**src/rtl/atm_pkg.sv**
```systemverilog
// rtl/atm_pkg.sv - shared constants for the ATM account arbiter
package atm_pkg;

    localparam logic [1:0] S_IDLE = 2'd0;
    localparam logic [1:0] S_EXEC = 2'd1;
    localparam logic [1:0] S_RESP = 2'd2;

    localparam logic TIPO_RETIRO   = 1'b1;
    localparam logic TIPO_DEPOSITO = 1'b0;

    localparam logic [63:0] BALANCE_INIT_DEFAULT = 64'h0AF0_0000;

endpackage

```
**src/rtl/atm_account_arbiter_if.sv**
```systemverilog
// rtl/atm_account_arbiter_if.sv - requester/arbiter handshake bundle
interface atm_account_arbiter_if #(
    parameter int N_REQ   = 4,
    parameter int BAL_W   = 64,
    parameter int MONTO_W = 32
) ();

    logic [N_REQ-1:0]         REQ;
    logic [N_REQ-1:0]         REQ_TIPO;
    logic [N_REQ*MONTO_W-1:0] REQ_MONTO;
    logic [N_REQ-1:0]         GNT;
    logic [N_REQ-1:0]         DONE;
    logic                     ENTREGAR_DINERO;
    logic                     FONDOS_INSUFICIENTES;
    logic                     BALANCE_ACTUALIZADO;
    logic                     DESBORDE;
    logic [BAL_W-1:0]         BALANCE;

    modport master (
        output REQ, REQ_TIPO, REQ_MONTO,
        input  GNT, DONE, ENTREGAR_DINERO, FONDOS_INSUFICIENTES,
        input  BALANCE_ACTUALIZADO, DESBORDE, BALANCE
    );

    modport slave (
        input  REQ, REQ_TIPO, REQ_MONTO,
        output GNT, DONE, ENTREGAR_DINERO, FONDOS_INSUFICIENTES,
        output BALANCE_ACTUALIZADO, DESBORDE, BALANCE
    );

endinterface

```
**src/rtl/rr_arbiter.sv**
```systemverilog
// rtl/rr_arbiter.sv - combinational round-robin pick starting at ptr
module rr_arbiter #(
    parameter int N     = 4,
    parameter int IDX_W = (N > 1) ? $clog2(N) : 1
) (
    input  logic [N-1:0]     req,
    input  logic [IDX_W-1:0] ptr,
    output logic [N-1:0]     gnt,
    output logic [IDX_W-1:0] idx
);

    logic             found;
    int               pos;
    logic [IDX_W-1:0] pos_idx;

    always_comb begin
        found   = 1'b0;
        gnt     = '0;
        idx     = '0;
        pos     = 0;
        pos_idx = '0;
        for (int k = 0; k < N; k++) begin
            pos = int'(ptr) + k;
            if (pos >= N) begin
                pos = pos - N;
            end
            pos_idx = IDX_W'(pos);
            if (!found && req[pos_idx]) begin
                found        = 1'b1;
                gnt[pos_idx] = 1'b1;
                idx          = pos_idx;
            end
        end
    end

endmodule

```
**src/rtl/atm_account_arbiter.sv**
```systemverilog
// rtl/atm_account_arbiter.sv - round-robin shared balance with atomic deposit/withdrawal
module atm_account_arbiter
    import atm_pkg::*;
#(
    parameter int               N_REQ        = 4,
    parameter int               BAL_W        = 64,
    parameter int               MONTO_W      = 32,
    parameter logic [BAL_W-1:0] BALANCE_INIT = BAL_W'(BALANCE_INIT_DEFAULT)
) (
    input  logic                  CLK,
    input  logic                  RESET,
    atm_account_arbiter_if.slave  bus
);

    localparam int IDX_W = (N_REQ > 1) ? $clog2(N_REQ) : 1;

    logic [1:0]         state_q;
    logic [IDX_W-1:0]   rr_ptr_q;
    logic [IDX_W-1:0]   idx_q;
    logic               tipo_q;
    logic [MONTO_W-1:0] monto_q;
    logic [BAL_W-1:0]   balance_q;
    logic [N_REQ-1:0]   gnt_q;
    logic [N_REQ-1:0]   done_q;
    logic               entregar_q;
    logic               fondos_q;
    logic               actualizado_q;
    logic               desborde_q;

    logic [N_REQ-1:0]   arb_gnt;
    logic [IDX_W-1:0]   arb_idx;

    logic [BAL_W-1:0]   monto_ext;
    logic [BAL_W:0]     sum;
    logic [BAL_W-1:0]   diff;
    logic               no_funds;
    logic               carry;
    logic               monto_nz;

    rr_arbiter #(
        .N     (N_REQ),
        .IDX_W (IDX_W)
    ) u_rr_arbiter (
        .req (bus.REQ),
        .ptr (rr_ptr_q),
        .gnt (arb_gnt),
        .idx (arb_idx)
    );

    // Both outcomes are computed up front; the carry bit guards deposits so the balance never wraps.
    assign monto_ext = BAL_W'(monto_q);
    assign sum       = {1'b0, balance_q} + {1'b0, monto_ext};
    assign diff      = balance_q - monto_ext;
    assign no_funds  = (monto_ext > balance_q);
    assign carry     = sum[BAL_W];
    assign monto_nz  = |monto_q;

    always_ff @(posedge CLK) begin
        if (!RESET) begin
            state_q       <= S_IDLE;
            rr_ptr_q      <= '0;
            idx_q         <= '0;
            tipo_q        <= 1'b0;
            monto_q       <= '0;
            balance_q     <= BALANCE_INIT;
            gnt_q         <= '0;
            done_q        <= '0;
            entregar_q    <= 1'b0;
            fondos_q      <= 1'b0;
            actualizado_q <= 1'b0;
            desborde_q    <= 1'b0;
        end else begin
            gnt_q         <= '0;
            done_q        <= '0;
            entregar_q    <= 1'b0;
            fondos_q      <= 1'b0;
            actualizado_q <= 1'b0;
            desborde_q    <= 1'b0;
            case (state_q)
                S_IDLE: begin
                    if (|bus.REQ) begin
                        idx_q   <= arb_idx;
                        tipo_q  <= bus.REQ_TIPO[arb_idx];
                        monto_q <= bus.REQ_MONTO[arb_idx*MONTO_W +: MONTO_W];
                        gnt_q   <= arb_gnt;
                        state_q <= S_EXEC;
                    end
                end
                S_EXEC: begin
                    // A requester that lets go mid-transaction forfeits it without moving the pointer.
                    if (!bus.REQ[idx_q]) begin
                        state_q <= S_IDLE;
                    end else begin
                        state_q <= S_RESP;
                        done_q  <= N_REQ'(1) << idx_q;
                        if (tipo_q == TIPO_RETIRO) begin
                            if (no_funds) begin
                                fondos_q <= 1'b1;
                            end else begin
                                balance_q     <= diff;
                                entregar_q    <= 1'b1;
                                actualizado_q <= monto_nz;
                            end
                        end else begin
                            if (carry) begin
                                desborde_q <= 1'b1;
                            end else begin
                                balance_q     <= sum[BAL_W-1:0];
                                actualizado_q <= monto_nz;
                            end
                        end
                    end
                end
                S_RESP: begin
                    rr_ptr_q <= (idx_q == IDX_W'(N_REQ - 1)) ? '0 : idx_q + 1'b1;
                    state_q  <= S_IDLE;
                end
                default: begin
                    state_q <= S_IDLE;
                end
            endcase
        end
    end

    assign bus.GNT                  = gnt_q;
    assign bus.DONE                 = done_q;
    assign bus.ENTREGAR_DINERO      = entregar_q;
    assign bus.FONDOS_INSUFICIENTES = fondos_q;
    assign bus.BALANCE_ACTUALIZADO  = actualizado_q;
    assign bus.DESBORDE             = desborde_q;
    assign bus.BALANCE              = balance_q;

endmodule

```
**src/flat_wrapper.sv**
```systemverilog
// flat-port wrapper written by rule: the top's interface ports become plain ports
module atm_account_arbiter_flat import atm_pkg::*;
#(
    parameter int               N_REQ        = 4,
    parameter int               BAL_W        = 64,
    parameter int               MONTO_W      = 32,
    parameter logic [BAL_W-1:0] BALANCE_INIT = BAL_W'(BALANCE_INIT_DEFAULT)
)
  (CLK, RESET, bus_REQ, bus_REQ_TIPO, bus_REQ_MONTO, bus_GNT, bus_DONE, bus_ENTREGAR_DINERO, bus_FONDOS_INSUFICIENTES, bus_BALANCE_ACTUALIZADO, bus_DESBORDE, bus_BALANCE);
  atm_account_arbiter_if #(.N_REQ(N_REQ), .BAL_W(BAL_W), .MONTO_W(MONTO_W)) bus_i ();
  input  logic CLK;
  input  logic RESET;
  input wire logic [$bits(bus_i.REQ)-1:0] bus_REQ;
  input wire logic [$bits(bus_i.REQ_TIPO)-1:0] bus_REQ_TIPO;
  input wire logic [$bits(bus_i.REQ_MONTO)-1:0] bus_REQ_MONTO;
  output wire logic [$bits(bus_i.GNT)-1:0] bus_GNT;
  output wire logic [$bits(bus_i.DONE)-1:0] bus_DONE;
  output wire logic [$bits(bus_i.ENTREGAR_DINERO)-1:0] bus_ENTREGAR_DINERO;
  output wire logic [$bits(bus_i.FONDOS_INSUFICIENTES)-1:0] bus_FONDOS_INSUFICIENTES;
  output wire logic [$bits(bus_i.BALANCE_ACTUALIZADO)-1:0] bus_BALANCE_ACTUALIZADO;
  output wire logic [$bits(bus_i.DESBORDE)-1:0] bus_DESBORDE;
  output wire logic [$bits(bus_i.BALANCE)-1:0] bus_BALANCE;
  assign bus_i.REQ = bus_REQ;
  assign bus_i.REQ_TIPO = bus_REQ_TIPO;
  assign bus_i.REQ_MONTO = bus_REQ_MONTO;
  assign bus_GNT = bus_i.GNT;
  assign bus_DONE = bus_i.DONE;
  assign bus_ENTREGAR_DINERO = bus_i.ENTREGAR_DINERO;
  assign bus_FONDOS_INSUFICIENTES = bus_i.FONDOS_INSUFICIENTES;
  assign bus_BALANCE_ACTUALIZADO = bus_i.BALANCE_ACTUALIZADO;
  assign bus_DESBORDE = bus_i.DESBORDE;
  assign bus_BALANCE = bus_i.BALANCE;
  atm_account_arbiter #(.N_REQ(N_REQ), .BAL_W(BAL_W), .MONTO_W(MONTO_W), .BALANCE_INIT(BALANCE_INIT)) u_core (.CLK(CLK), .RESET(RESET), .bus(bus_i));
endmodule
```
**config.mk**
```make
export PLATFORM = asap7
export DESIGN_NAME = atm_account_arbiter_flat
export DESIGN_NICKNAME = d
export VERILOG_FILES = /design/src/rtl/atm_pkg.sv /design/src/rtl/atm_account_arbiter_if.sv /design/src/rtl/rr_arbiter.sv /design/src/rtl/atm_account_arbiter.sv /design/src/flat_wrapper.sv
export SDC_FILE = /design/constraint.sdc
export NUM_CORES = 1
export LEC_CHECK = 0
export ABC_AREA = 1
export BUFFER_PORTS_ARGS = -buffer_cell BUFx2_ASAP7_75t_R
export CAP_MARGIN = 20
export CORE_ASPECT_RATIO = 0.8
export CORE_MARGIN = 1
export CORE_UTILIZATION = 59
export CORNER = TC
export CTS_BUF_LIST = BUFx4_ASAP7_75t_R
export DETAILED_ROUTE_END_ITERATION = 12
export PLACE_DENSITY = 0.79
export SYNTH_ARGS = -nofsm -noshare
export SYNTH_HDL_FRONTEND = slang
export SYNTH_HIERARCHICAL = 1
export SYNTH_MINIMUM_KEEP_SIZE = 0
export SYNTH_SLANG_ARGS = --single-unit
export TNS_END_PERCENT = 1
```
**constraint.sdc**
```tcl
# times in ps, capacitances in fF
create_clock -name CLK -period 580 [get_ports CLK]
set_input_delay 58 -clock CLK [delete_from_list [all_inputs] [get_ports CLK]]
set_output_delay 58 -clock CLK [all_outputs]
set_load 0.5 [all_outputs]
```
==> metrics.md, run 1 <==
| Metric | Value |
|---|---|
| Core area | approximately 450 sq um |
| Die Ht | 21.0 um |
| DRC Markers | 0 |
| Drt total wl | 7.50 mm |
| Leakage power | 0.247 uW |
| CP Cell Sequence | INVx1 > AOI21x1 > NAND2x1 > OAI21x1 > NOR2x2 > AND2x4 > NOR2x2 > NOR2x2 > BUFx3 > OA21x2 > OA21x2 > NOR2x1 > AOI21x1 |
| Share of the synthesized area in the top cell type | 0.152 |
| Number of setup buffers added after CTS | 0 |
| GP Congestion | just under 0.7 |
| Nets | 2,794 |
| DP HPWL | between 6 and 7 mm |
| Min Hold Slack | ~14 ps |
| Commonest non-fill, non-tap cell in the layout | AOI21x1 |
| RSZ-0062 raised after global routing | false |
| CTS tree | done |
| Crit. End Element | register |
| Critical path type | reg2reg |
| Ranking of synthesized cells by area | AOI21x1 15%, DFFHQNx1 13%, OAI21x1 11% |
| Largest net degree at the start of global routing | 67 |
| Netlist cell types | 38 |
| Via density | 8.07 |
| Number of port buffers | 213 |
| Net count after synthesis | 2,661 |
| Status | finished, final reports clean |
| Setup crit start kind | register |
| Filler cells | 2,419 |
| Diode count | 0 |
| Tot GR Track Use | 0.165 |
| Vias after detailed routing | 22,650 |
| Overflow after GRT | 0 |
| Post-Place Cells | 2,775 |
| Peak per-stage delay on the critical path | about 68 ps |
| Final setup viols | 0 |
| Setup TNS | 0 ps |
| Rel. slew slack | 0.217 |
| Max VDD drop | 0.00249 V |
| CTS Hold Bufs | 0 |
| Max Fclk | 1810 MHz |
| Pwr/cell area | 7270 mW/mm^2 |
| Drt pass-1 iters | 4 |
| Final Max Tran Viols | 0 |
| Worst Hold Class | in2reg |
| Share of cells above drive strength 1 | 0.275 |
| Crit-path max FO | 39 |
| First-pass GRT wire length | 11.1 mm |
| Synth-to-layout area growth | 5.51% |
| Post-DRT Antenna Nets | 0 |
| Clk pin slew, worst setup/hold paths | 27 ps |
| CTS root buffer | BUFx4 |
| Die Wd | 25.8 um |
| Skew final | 7.34 ps |
| Synth warn | 34 |
| Mapped Area | between 200 and 300 sq um |
| Cell mode on critical path | NOR2x2 |
| Cells after synthesis | approximately 2,500 |
| # H-tree levels | 4 |
| Setup Slack @ Placement | 50.4 ps |
| Final period util | 0.954 |
| Min Tclk post-route | about 550 ps |
| Tightest Pin Transition | around 250 ps |
| Ys flop type | DFFHQNx1 |
| WP data required | 644 ps |
| Post-synth top area cell | AOI21x1 |
| DR iter-0 viols | 332 |
| Clock Sink Count | 115 |
| Setup ws final | 27.0 ps |
| Clock Path Buffers | 2 |
| Clock Latency Late Sink | ~83 ps |
| Post_cts resized | 0 |
| Post-synthesis sequential area ratio | 0.125 |
| Vias in the first global route | about 20,000 |
| Routed WL per cell | 2.67 um |
| Post-Layout Cell Count | 2,807 |
| Power after layout | 2050 uW |
| Site Rows | 70 |
| Crit path DAT | 617 ps |
| Die ar. | 543 sq um |
| Max-Cap Viols | 0 |
| Num CTS Buffers | 17 |
| Slowest-stage cell, CP | INVx1 |
| Syn Area/Cell | between 0.1 and 0.15 sq um |
| Async SR Flop Fraction | 0 |
| Starting Density | 0.595 |
| Top Ports | 214 |
| Final Hold Viols | 0 |
| Yosys reg bits | 115 |
| Most frequent cells in the layout | 349 x AOI21x1, 325 x INVx1, 293 x NOR2x1, 277 x NAND2x1, 258 x OAI21x1 |
[power breakdown]
part | switching [uW] | leakage [uW] | internal, uW | total (uW)
Clock | 121 | 0.00392 | 68.0 | 189
Combinational | 960 | 0.217 | 544 | 1500
Sequential | 70.7 | 0.0257 | 286 | 357
[cell type report]
type | count | area [sq um] | area share
clock buffers | 17 | 1.74 | 0.00615
inverters | 373 | 17.0 | 0.0604
multi-input cells | 1907 | 205 | 0.727
clock inverters | 15 | 2.38 | 0.00842
repair buffers | 240 | 18.4 | 0.0651
well taps | 140 | 4.08 | 0.0145
flip-flops and latches | 115 | 33.6 | 0.119
[Yosys cell counts, drive strengths merged, types with 2 or more instances]
master	count
OR3	18
XOR2	60
OR2	3
NOR3	5
XNOR2	31
OA211	2
FA	2
NAND2	321
BUF	126
AOI21	349
INV	373
OR4	11
AND5	7
AO21	98
AOI22	4
OA21	143
AND2	97
AND4	21
MAJ	10
AND3	74
OAI21	258
NAND3	72
NOR2	315
DFFHQN	115
AOI211	3
[state kept, by name, indices dropped and copies added (netlist names)]
name and count:
u_core/bus.BALANCE_ACTUALIZADO 1, u_core/bus.DESBORDE 1, u_core/bus.ENTREGAR_DINERO 1, u_core/idx_q 2, u_core/tipo_q 1, u_core/bus.DONE 4
u_core/bus.BALANCE 64, u_core/bus.GNT 4, u_core/monto_q 32, u_core/rr_ptr_q 2, u_core/state_q 2, u_core/bus.FONDOS_INSUFICIENTES 1
[stage by stage]
step	utilization	instance area (sq um)
finish	0.628	282
detailed placement	0.619	278
global route	0.628	282
global placement	0.619	278
floorplan	-	267
CTS	0.628	282
[worst max-delay path, delay by kind of cell (launching register included)]
kind	cells	cell delay (ps)
AO/OA/AOI/OAI	5	151
buffers and inverters	2	130
flip-flops	1	59
AND/OR/NAND/NOR	6	165
[per-layer routing]
metal	part of all wire	up-vias	routed length, um	GRT usage
M3	0.46	1930	3480	0.321
M1	-	8470	-	-
M2	0.33	11939	2480	0.372
M7	0.00013	-	1	0
M5	0.037	8	277	0.0325
M4	0.17	301	1260	0.0773
M6	0.00040	2	3	0
[path summary, 6_finish.rpt]
| path | from | end | slack, ps | cells past startpoint |
|---|---|---|---|---|
| setup / recovery | u_core/rr_ptr_q[0] | u_core/monto_q[5] | 27 | 13 |
| hold / removal | bus_REQ_TIPO[3] | u_core/tipo_q | 14 | 4 |
| setup reg to reg | u_core/rr_ptr_q[0] | u_core/monto_q[5] | 27 | 13 |
| hold reg to reg | u_core/bus.BALANCE[3] | u_core/bus.BALANCE[3] | 77 | 1 |
[cell families (layout without fill, tap and decap cells)]
kind of cell             Yosys count  after routing  synth area share
AO/OA/AOI/OAI                    860            860             0.358
XOR/XNOR                          91             91            0.0546
adder cells (fa/ha/maj)           12             12           0.00643
buffers and inverters            499            645             0.108
flip-flops                       115            115             0.125
AND/OR/NAND/NOR                  944            944             0.347
Power figures use the tool's default switching activity.
==> run 2: changes to the inputs <==
GPL_TIMING_DRIVEN = 0   (was not set)
SETUP_SLACK_MARGIN = 50.0   (was not set)
==> run 2 against run 1 <==
  * Worst setup slack gained 34 ps
  * Global-route usage grew 1.4 points
  * Via count grew 5.9%
  * Register-to-register slack gained 34 ps
==> metrics.md, run 2 (synthesis results as in run 1) <==
| Metric | Value |
|---|---|
| Clock Path Buffers | 2 (unchanged) |
| Vias in the first global route | 21,014 (+2.7%) |
| Comb pwr share | 0.758 (+0.024) |
| RSZ-0062 raised after global routing | true |
| Setup TNS | 0 ps (unchanged) |
| Final Cell Area | 292 sq um (+3.5%) |
| Flip-flop count of the largest register after layout | 64 (unchanged) |
| Share of cells above drive strength 1 | 0.301 (+0.0261) |
| Seq pwr share | 0.148 (-0.026) |
| Final setup viols | 0 (unchanged) |
| Number of port buffers | 213 (unchanged) |
| Overflow after GRT | 0 (unchanged) |
| Clock network fraction of total power | 0.093 (about the same) |
| Tightest Pin Transition | 104 ps (-147 ps) |
| Most frequent cells in the layout | 349 x AOI21x1, 326 x INVx1, 293 x NOR2x1, 291 x BUFx2, 277 x NAND2x1 |
| Die Ht | 21.0 um (unchanged) |
| Die Wd | 25.8 um (unchanged) |
| Clock Sink Count | 115 (unchanged) |
| Post-DRT Antenna Nets | 0 (unchanged) |
| DR iter-0 viols | 305 (-8.1%) |
| CTS root buffer | BUFx4 |
| Drt pass-1 iters | 4 (unchanged) |
| Status | finished, final reports clean |
| Routed WL per cell | 2.82 um (+5.4%) |
| Skew final | 6.52 ps (-0.824 ps) |
| Filler cells | 2,454 (+1.4%) |
| Num CTS Buffers | 17 (unchanged) |
| Max-Cap Viols | 0 (unchanged) |
| Hold Crit Depth | 3 (-1) |
| # H-tree levels | 4 (unchanged) |
| Pint | 937 uW (+4.3%) |
| Final Max Tran Viols | 0 (unchanged) |
| Final Hold Viols | 0 (unchanged) |
| Pwr/cell area | 7260 mW/mm^2 (about the same) |
| Crit. End Element | register |
| Leakage power | 0.262 uW (+6.1%) |
| Switching Power | 1180 uW (+2.8%) |
| Synth-to-layout area growth | 9.19% |
| Diode count | 0 (unchanged) |
| DRC Markers | 0 (unchanged) |
| Starting Density | 0.595 (unchanged) |
| CTS Hold Bufs | 0 (unchanged) |
| First-pass GRT wire length | 11.8 mm (+5.9%) |
| Crit-path max FO | 10 (-74%) |
| Tot GR Track Use | 0.179 (+0.0139) |
| WP data required | 644 ps (about the same) |
| Register area | 33.5 sq um (about the same) |
| Die ar. | 543 sq um (unchanged) |
| Core area | 449 sq um (unchanged) |
| Placed cell areas | 287 sq um (+3.2%) |
| Vias after detailed routing | 23,991 (+5.9%) |
| Via density | 8.25 (+2.2%) |
| CTS tree | done |
| Clock Latency Late Sink | 83 ps (about the same) |
| Site Rows | 70 (unchanged) |
| Cells on worst reg2reg path | 15 (+2) |
| Area of the multi-input gates | 205 sq um (unchanged) |
| Critical path type | reg2reg |
| Switching Share | 0.558 (-0.00351) |
| Final period util | 0.896 (-0.0579) |
| Setup crit start kind | register |
| Drt total wl | 8.19 mm (+9.2%) |
| DP HPWL | 7.03 mm (+11%) |
| Largest net degree at the start of global routing | 17 (-75%) |
| Worst Hold Class | in2reg |
| Commonest non-fill, non-tap cell in the layout | AOI21x1 |
| Min Tclk post-route | 519 ps (-33.6 ps) |
| Top Ports | 214 (unchanged) |
| GP Congestion | 0.718 (+3.3%) |
| Max Fclk | 1920 MHz (+6.5%) |
| Nets | 2,895 (+3.6%) |
| Max VDD drop | 0.00255 V (+2.4%) |
| Crit path DAT | 584 ps (-33 ps) |
| Flop-to-flop setup slack | 61 ps (+34 ps) |
| Clk pin slew, worst setup/hold paths | 26 ps (-2 ps) |
| Rel. slew slack | 0.676 (+0.459) |
==> run 2: changes by cell type in the layout (fill, tap and decap cells not counted), moves of 2 or more <==
cell | previous run | this run
CKINVDCx6p67 | 2 | 4
BUFx2 | 213 | 291
BUFx12f | 0 | 7
BUFx3 | 19 | 25
BUFx4f | 0 | 8
INVx2 | 49 | 47
BUFx6f | 8 | 10
INVx4 | 3 | 0
==> run 2: cell type report <==
type / instances / area share
Tap cell: 140 / 0.0140
Clock buffer: 17 / 0.00594
Inverter: 373 / 0.0582
Buffer: 126 / 0.0409
Clock inverter: 15 / 0.0102
Multi-Input combinational cell: 1907 / 0.702
Sequential cell: 115 / 0.115
Timing Repair Buffer: 215 / 0.0538
==> run 2: critical path: stages, from the launching register on <==
cell	delay, ps
DFFHQNx1	52
BUFx2	36
INVx2	27
FAx1	42
OAI21x1	25
INVx1	16
OAI21x1	16
NOR2x1	26
OAI21x1	24
AOI21x1	34
NOR3x2	27
AOI21x1	24
NAND2x2	35
BUFx12f	36
BUFx12f	25
AOI211x1	29
==> run 2: power groups by stage <==
stage                     Sequential (uW)  Combinational (uW)  Clock, uW
after floorplan                       321                1360          0
after global placement                324                1560          0
after detailed placement              325                1580          0
after CTS                             314                1580        199
after global routing                  316                1650        207
final                                 315                1610        198
==> run 2: what timing repair did <==
item,4_1_cts,5_1_grt
setup endpoints to repair,0,42
setup buffers,0,2
resized for setup,0,4
==> run 2: metrics by stage <==
| step | setup WS (ps) | util | total power (uW) | std cells | hold WS [ps] |
|---|---|---|---|---|---|
| detailed placement | 54.9 | 0.639 | 1900 | 2874 | 74.9 |
| CTS | 51.9 | 0.650 | 2090 | 2906 | 5.24 |
| global placement | 57.8 | 0.639 | 1880 | 2874 | 74.5 |
| floorplan | 142 | - | 1680 | 2521 | 71.3 |
| finish | 60.5 | 0.650 | 2120 | 2908 | 10.9 |
| global route | 47.6 | 0.650 | 2180 | 2908 | 4.44 |
==> run 2: path summary, 6_finish.rpt <==
check,startpoint,end
max,u_core/monto_q[1],u_core/bus.BALANCE_ACTUALIZADO
min,RESET,u_core/bus.BALANCE[21]
max reg2reg,u_core/monto_q[1],u_core/bus.BALANCE_ACTUALIZADO
min reg2reg,u_core/bus.BALANCE[3],u_core/bus.BALANCE[3]
==> run 2: layer usage <==
metal / share of wire / global-route usage / routed length (um) / vias to the layer above
M1: - / - / - / 8673
M2: 0.33 / 0.399 / 2670 / 12577
M3: 0.44 / 0.338 / 3620 / 2302
M4: 0.18 / 0.0918 / 1510 / 409
M5: 0.045 / 0.0433 / 371 / 28
M6: 0.0033 / 0.00320 / 27 / 2
M7: 0 / 0 / 0 / -
==> run 3: changes to the inputs <==
CORE_UTILIZATION = 60   (was 59)
PLACE_DENSITY = 0.81   (was 0.79)
==> run 3 against run 2 <==
  * Clock power barely moved
  * Cell count barely moved
  * Largest cell class unchanged
  * Final area fell by 0.16%
  * Critical path type unchanged
  * Register-to-register slack got worse by 2 ps
  * Critical endpoint unchanged
==> metrics.md, run 3 (synthesis results as in run 1) <==
| Metric | Value |
|---|---|
| Status | finished, final reports clean |
| Final setup viols | 0 (unchanged) |
| Routed WL per cell | 2.80 um (-0.46%) |
| Clock Latency Late Sink | 84 ps (about the same) |
| Slowest-stage cell, CP | DFFHQNx1 |
| RR Startpoint | u_core/monto_q[1] |
| Overflow after GRT | 0 (unchanged) |
| Worst Path Buf+Inv | 5 (unchanged) |
| Final Hold Viols | 0 (unchanged) |
| Most frequent cells in the layout | 349 x AOI21x1, 326 x INVx1, 293 x NOR2x1, 291 x BUFx2, 277 x NAND2x1 |
| Worst Hold Class | in2reg |
| DR iter-0 viols | 345 (+13%) |
| GP Congestion | 0.720 (+0.21%) |
| Vias after detailed routing | 23,792 (-0.83%) |
| Wire length on M4 | 1.50 mm (-0.20%) |
| Num CTS Buffers | 17 (unchanged) |
| DRC Markers | 0 (unchanged) |
| Drt total wl | 8.15 mm (-0.52%) |
| Flip-flop count of the largest register after layout | 64 (unchanged) |
| Cell mode on critical path | OAI21x1 |
| M3 WL | 3.65 mm (+1.0%) |
| Die Ht | 20.9 um (-0.76%) |
| CTS root buffer | BUFx4 |
| Core Util, Final | 0.665 (+0.0144) |
| Critical path type | reg2reg |
| Crit path DAT | 588 ps (+4 ps) |
| Commonest non-fill, non-tap cell in the layout | AOI21x1 |
| Number of port buffers | 213 (unchanged) |
| M2 WL | 2.60 mm (-2.5%) |
| Final period util | 0.900 (+0.00386) |
| Crit path from | u_core/monto_q[1] |
| Setup TNS | 0 ps (unchanged) |
| CP Cell Sequence | BUFx2 > INVx2 > FAx1 > OAI21x1 > INVx1 > OAI21x1 > NOR2x1 > OAI21x1 > AOI21x1 > NOR3x2 > AOI21x1 > NAND2x2 > BUFx12f > BUFx12f > AOI211x1 |
| Clock Sink Count | 115 (unchanged) |
| Top sig layer | M7 |
| Diode count | 0 (unchanged) |
| Die Wd | 25.6 um (-0.78%) |
| Flop-to-flop setup slack | 58 ps (-2 ps) |
| Synth-to-layout area growth | 9.01% |
| Hold_sp | RESET |
| Min Tclk post-route | 522 ps (+2.24 ps) |
| CTS tree | done |
| Rel. slew slack | 0.680 (+0.00430) |
| Final Max Tran Viols | 0 (unchanged) |
| Power after layout | 2120 uW (about the same) |
| Post-DRT Antenna Nets | 0 (unchanged) |
| Max Fclk | 1920 MHz (-0.43%) |
| Cell count along the critical path | 15 (unchanged) |
| Crit. End Element | register |
| Starting Density | 0.610 (+0.0142) |
| Register area | 33.5 sq um (unchanged) |
| Reg-to-reg critical path endpoint | u_core/bus.BALANCE_ACTUALIZADO |
| Clock Path Buffers | 2 (unchanged) |
| Area of the multi-input gates | 205 sq um (unchanged) |
| Drt pass-1 iters | 5 (+1) |
| Largest net degree at the start of global routing | 17 (unchanged) |
| Leakage power | 0.262 uW (about the same) |
| Cells on worst reg2reg path | 15 (unchanged) |
| Skew final | 6.53 ps (+0.00992 ps) |
| Die ar. | 535 sq um (-1.5%) |
| Max VDD drop | 0.00242 V (-4.8%) |
| Tightest Pin Transition | 102 ps (-1.38 ps) |
| Core area | 439 sq um (-2.3%) |
| Worst setup path endpoint | u_core/bus.BALANCE_ACTUALIZADO |
| Crit-path max FO | 10 (unchanged) |
| Clk pin slew, worst setup/hold paths | 26 ps (about the same) |
| Site Rows | 69 (-1.4%) |
| Nets | 2,895 (unchanged) |
| Peak per-stage delay on the critical path | 52 ps (about the same) |
| WP data required | 646 ps (+2 ps) |
| Top Ports | 214 (unchanged) |
| Tot GR Track Use | 0.182 (+0.00274) |
| # H-tree levels | 4 (unchanged) |
| Min Hold Slack | 10.1 ps (-0.851 ps) |
| Max-Cap Viols | 0 (unchanged) |
| Delay-heaviest family, CP | compound AO/OA/AOI/OAI gates |
| Setup crit start kind | register |
| First-pass GRT wire length | 11.7 mm (-0.55%) |
| Vias in the first global route | 21,061 (+0.22%) |
| Share of cells above drive strength 1 | 0.301 (unchanged) |
| RSZ-0062 raised after global routing | true |
| Via density | 8.19 (-0.76%) |
| Filler cells | 2,397 (-2.3%) |
| Pwr/cell area | 7280 mW/mm^2 (+0.18%) |
| DP HPWL | 7.00 mm (-0.53%) |
## run 3: cell count changes in the layout (fill, tap and decap cells not counted), sizes merged
cell,change
CKINVDC,-2
INV,+2
## run 3: worst register-to-register path, delay by kind of cell, from the launching register on
kind,cells,stage delay (ps)
adder cells (fa/ha/maj),1,41
AND/OR/NAND/NOR,3,90
flip-flops,1,52
buffers and inverters,5,150
AO/OA/AOI/OAI,6,172
## run 3: through the flow
stage	std cells	area, sq um	worst slack [ps]
2_1_floorplan	2521	267	142
3_3_place_gp	2872	287	59.7
3_5_place_dp	2872	287	57.5
4_1_cts	2904	291	57.0
5_1_grt	2906	291	46.1
6_report	2906	291	58.3
## run 3: repair_timing
item | CTS | global route
resized for setup | 0 | 4
setup buffers | 0 | 2
hold buffers | 0 | 0
endpoints found under the setup margin | 0 | 36
## run 3: routing by layer
layer  GRT usage  up-vias
M3         0.342     2275
M1             -     8672
M5        0.0393       32
M2         0.406    12453
M7      0.000529        -
M4        0.0936      358
M6        0.0111        2
## run 3: cell type report
class	instances	share of cell area
multi-input cells	1907	0.703
flip-flops and latches	115	0.115
inverters	373	0.0583
repair buffers	215	0.0539
plain buffers	126	0.0409
well taps	138	0.0138
clock inverters	15	0.00885
clock buffers	17	0.00595
## run 3: power breakdown
part / leakage, uW / switching [uW] / internal (uW)
sequential: 0.0257 / 29.0 / 286
combinational: 0.232 / 1030 / 580
clock: 0.00426 / 127 / 71.0
total: 0.262 / 1180 / 937
## run 3: how the worst min path moves through the flow
| stage | endpoint | slack (ps) | cells past startpoint |
|---|---|---|---|
| CTS | u_core/bus.BALANCE[21] | 6 | 3 |
| global placement | u_core/bus.BALANCE[3] | 74 | 2 |
| finish | u_core/bus.BALANCE[21] | 10 | 3 |
| detailed placement | u_core/bus.BALANCE[3] | 75 | 2 |
| global route | u_core/bus.BALANCE[21] | 4 | 3 |
| floorplan | u_core/bus.BALANCE[21] | 71 | 2 |
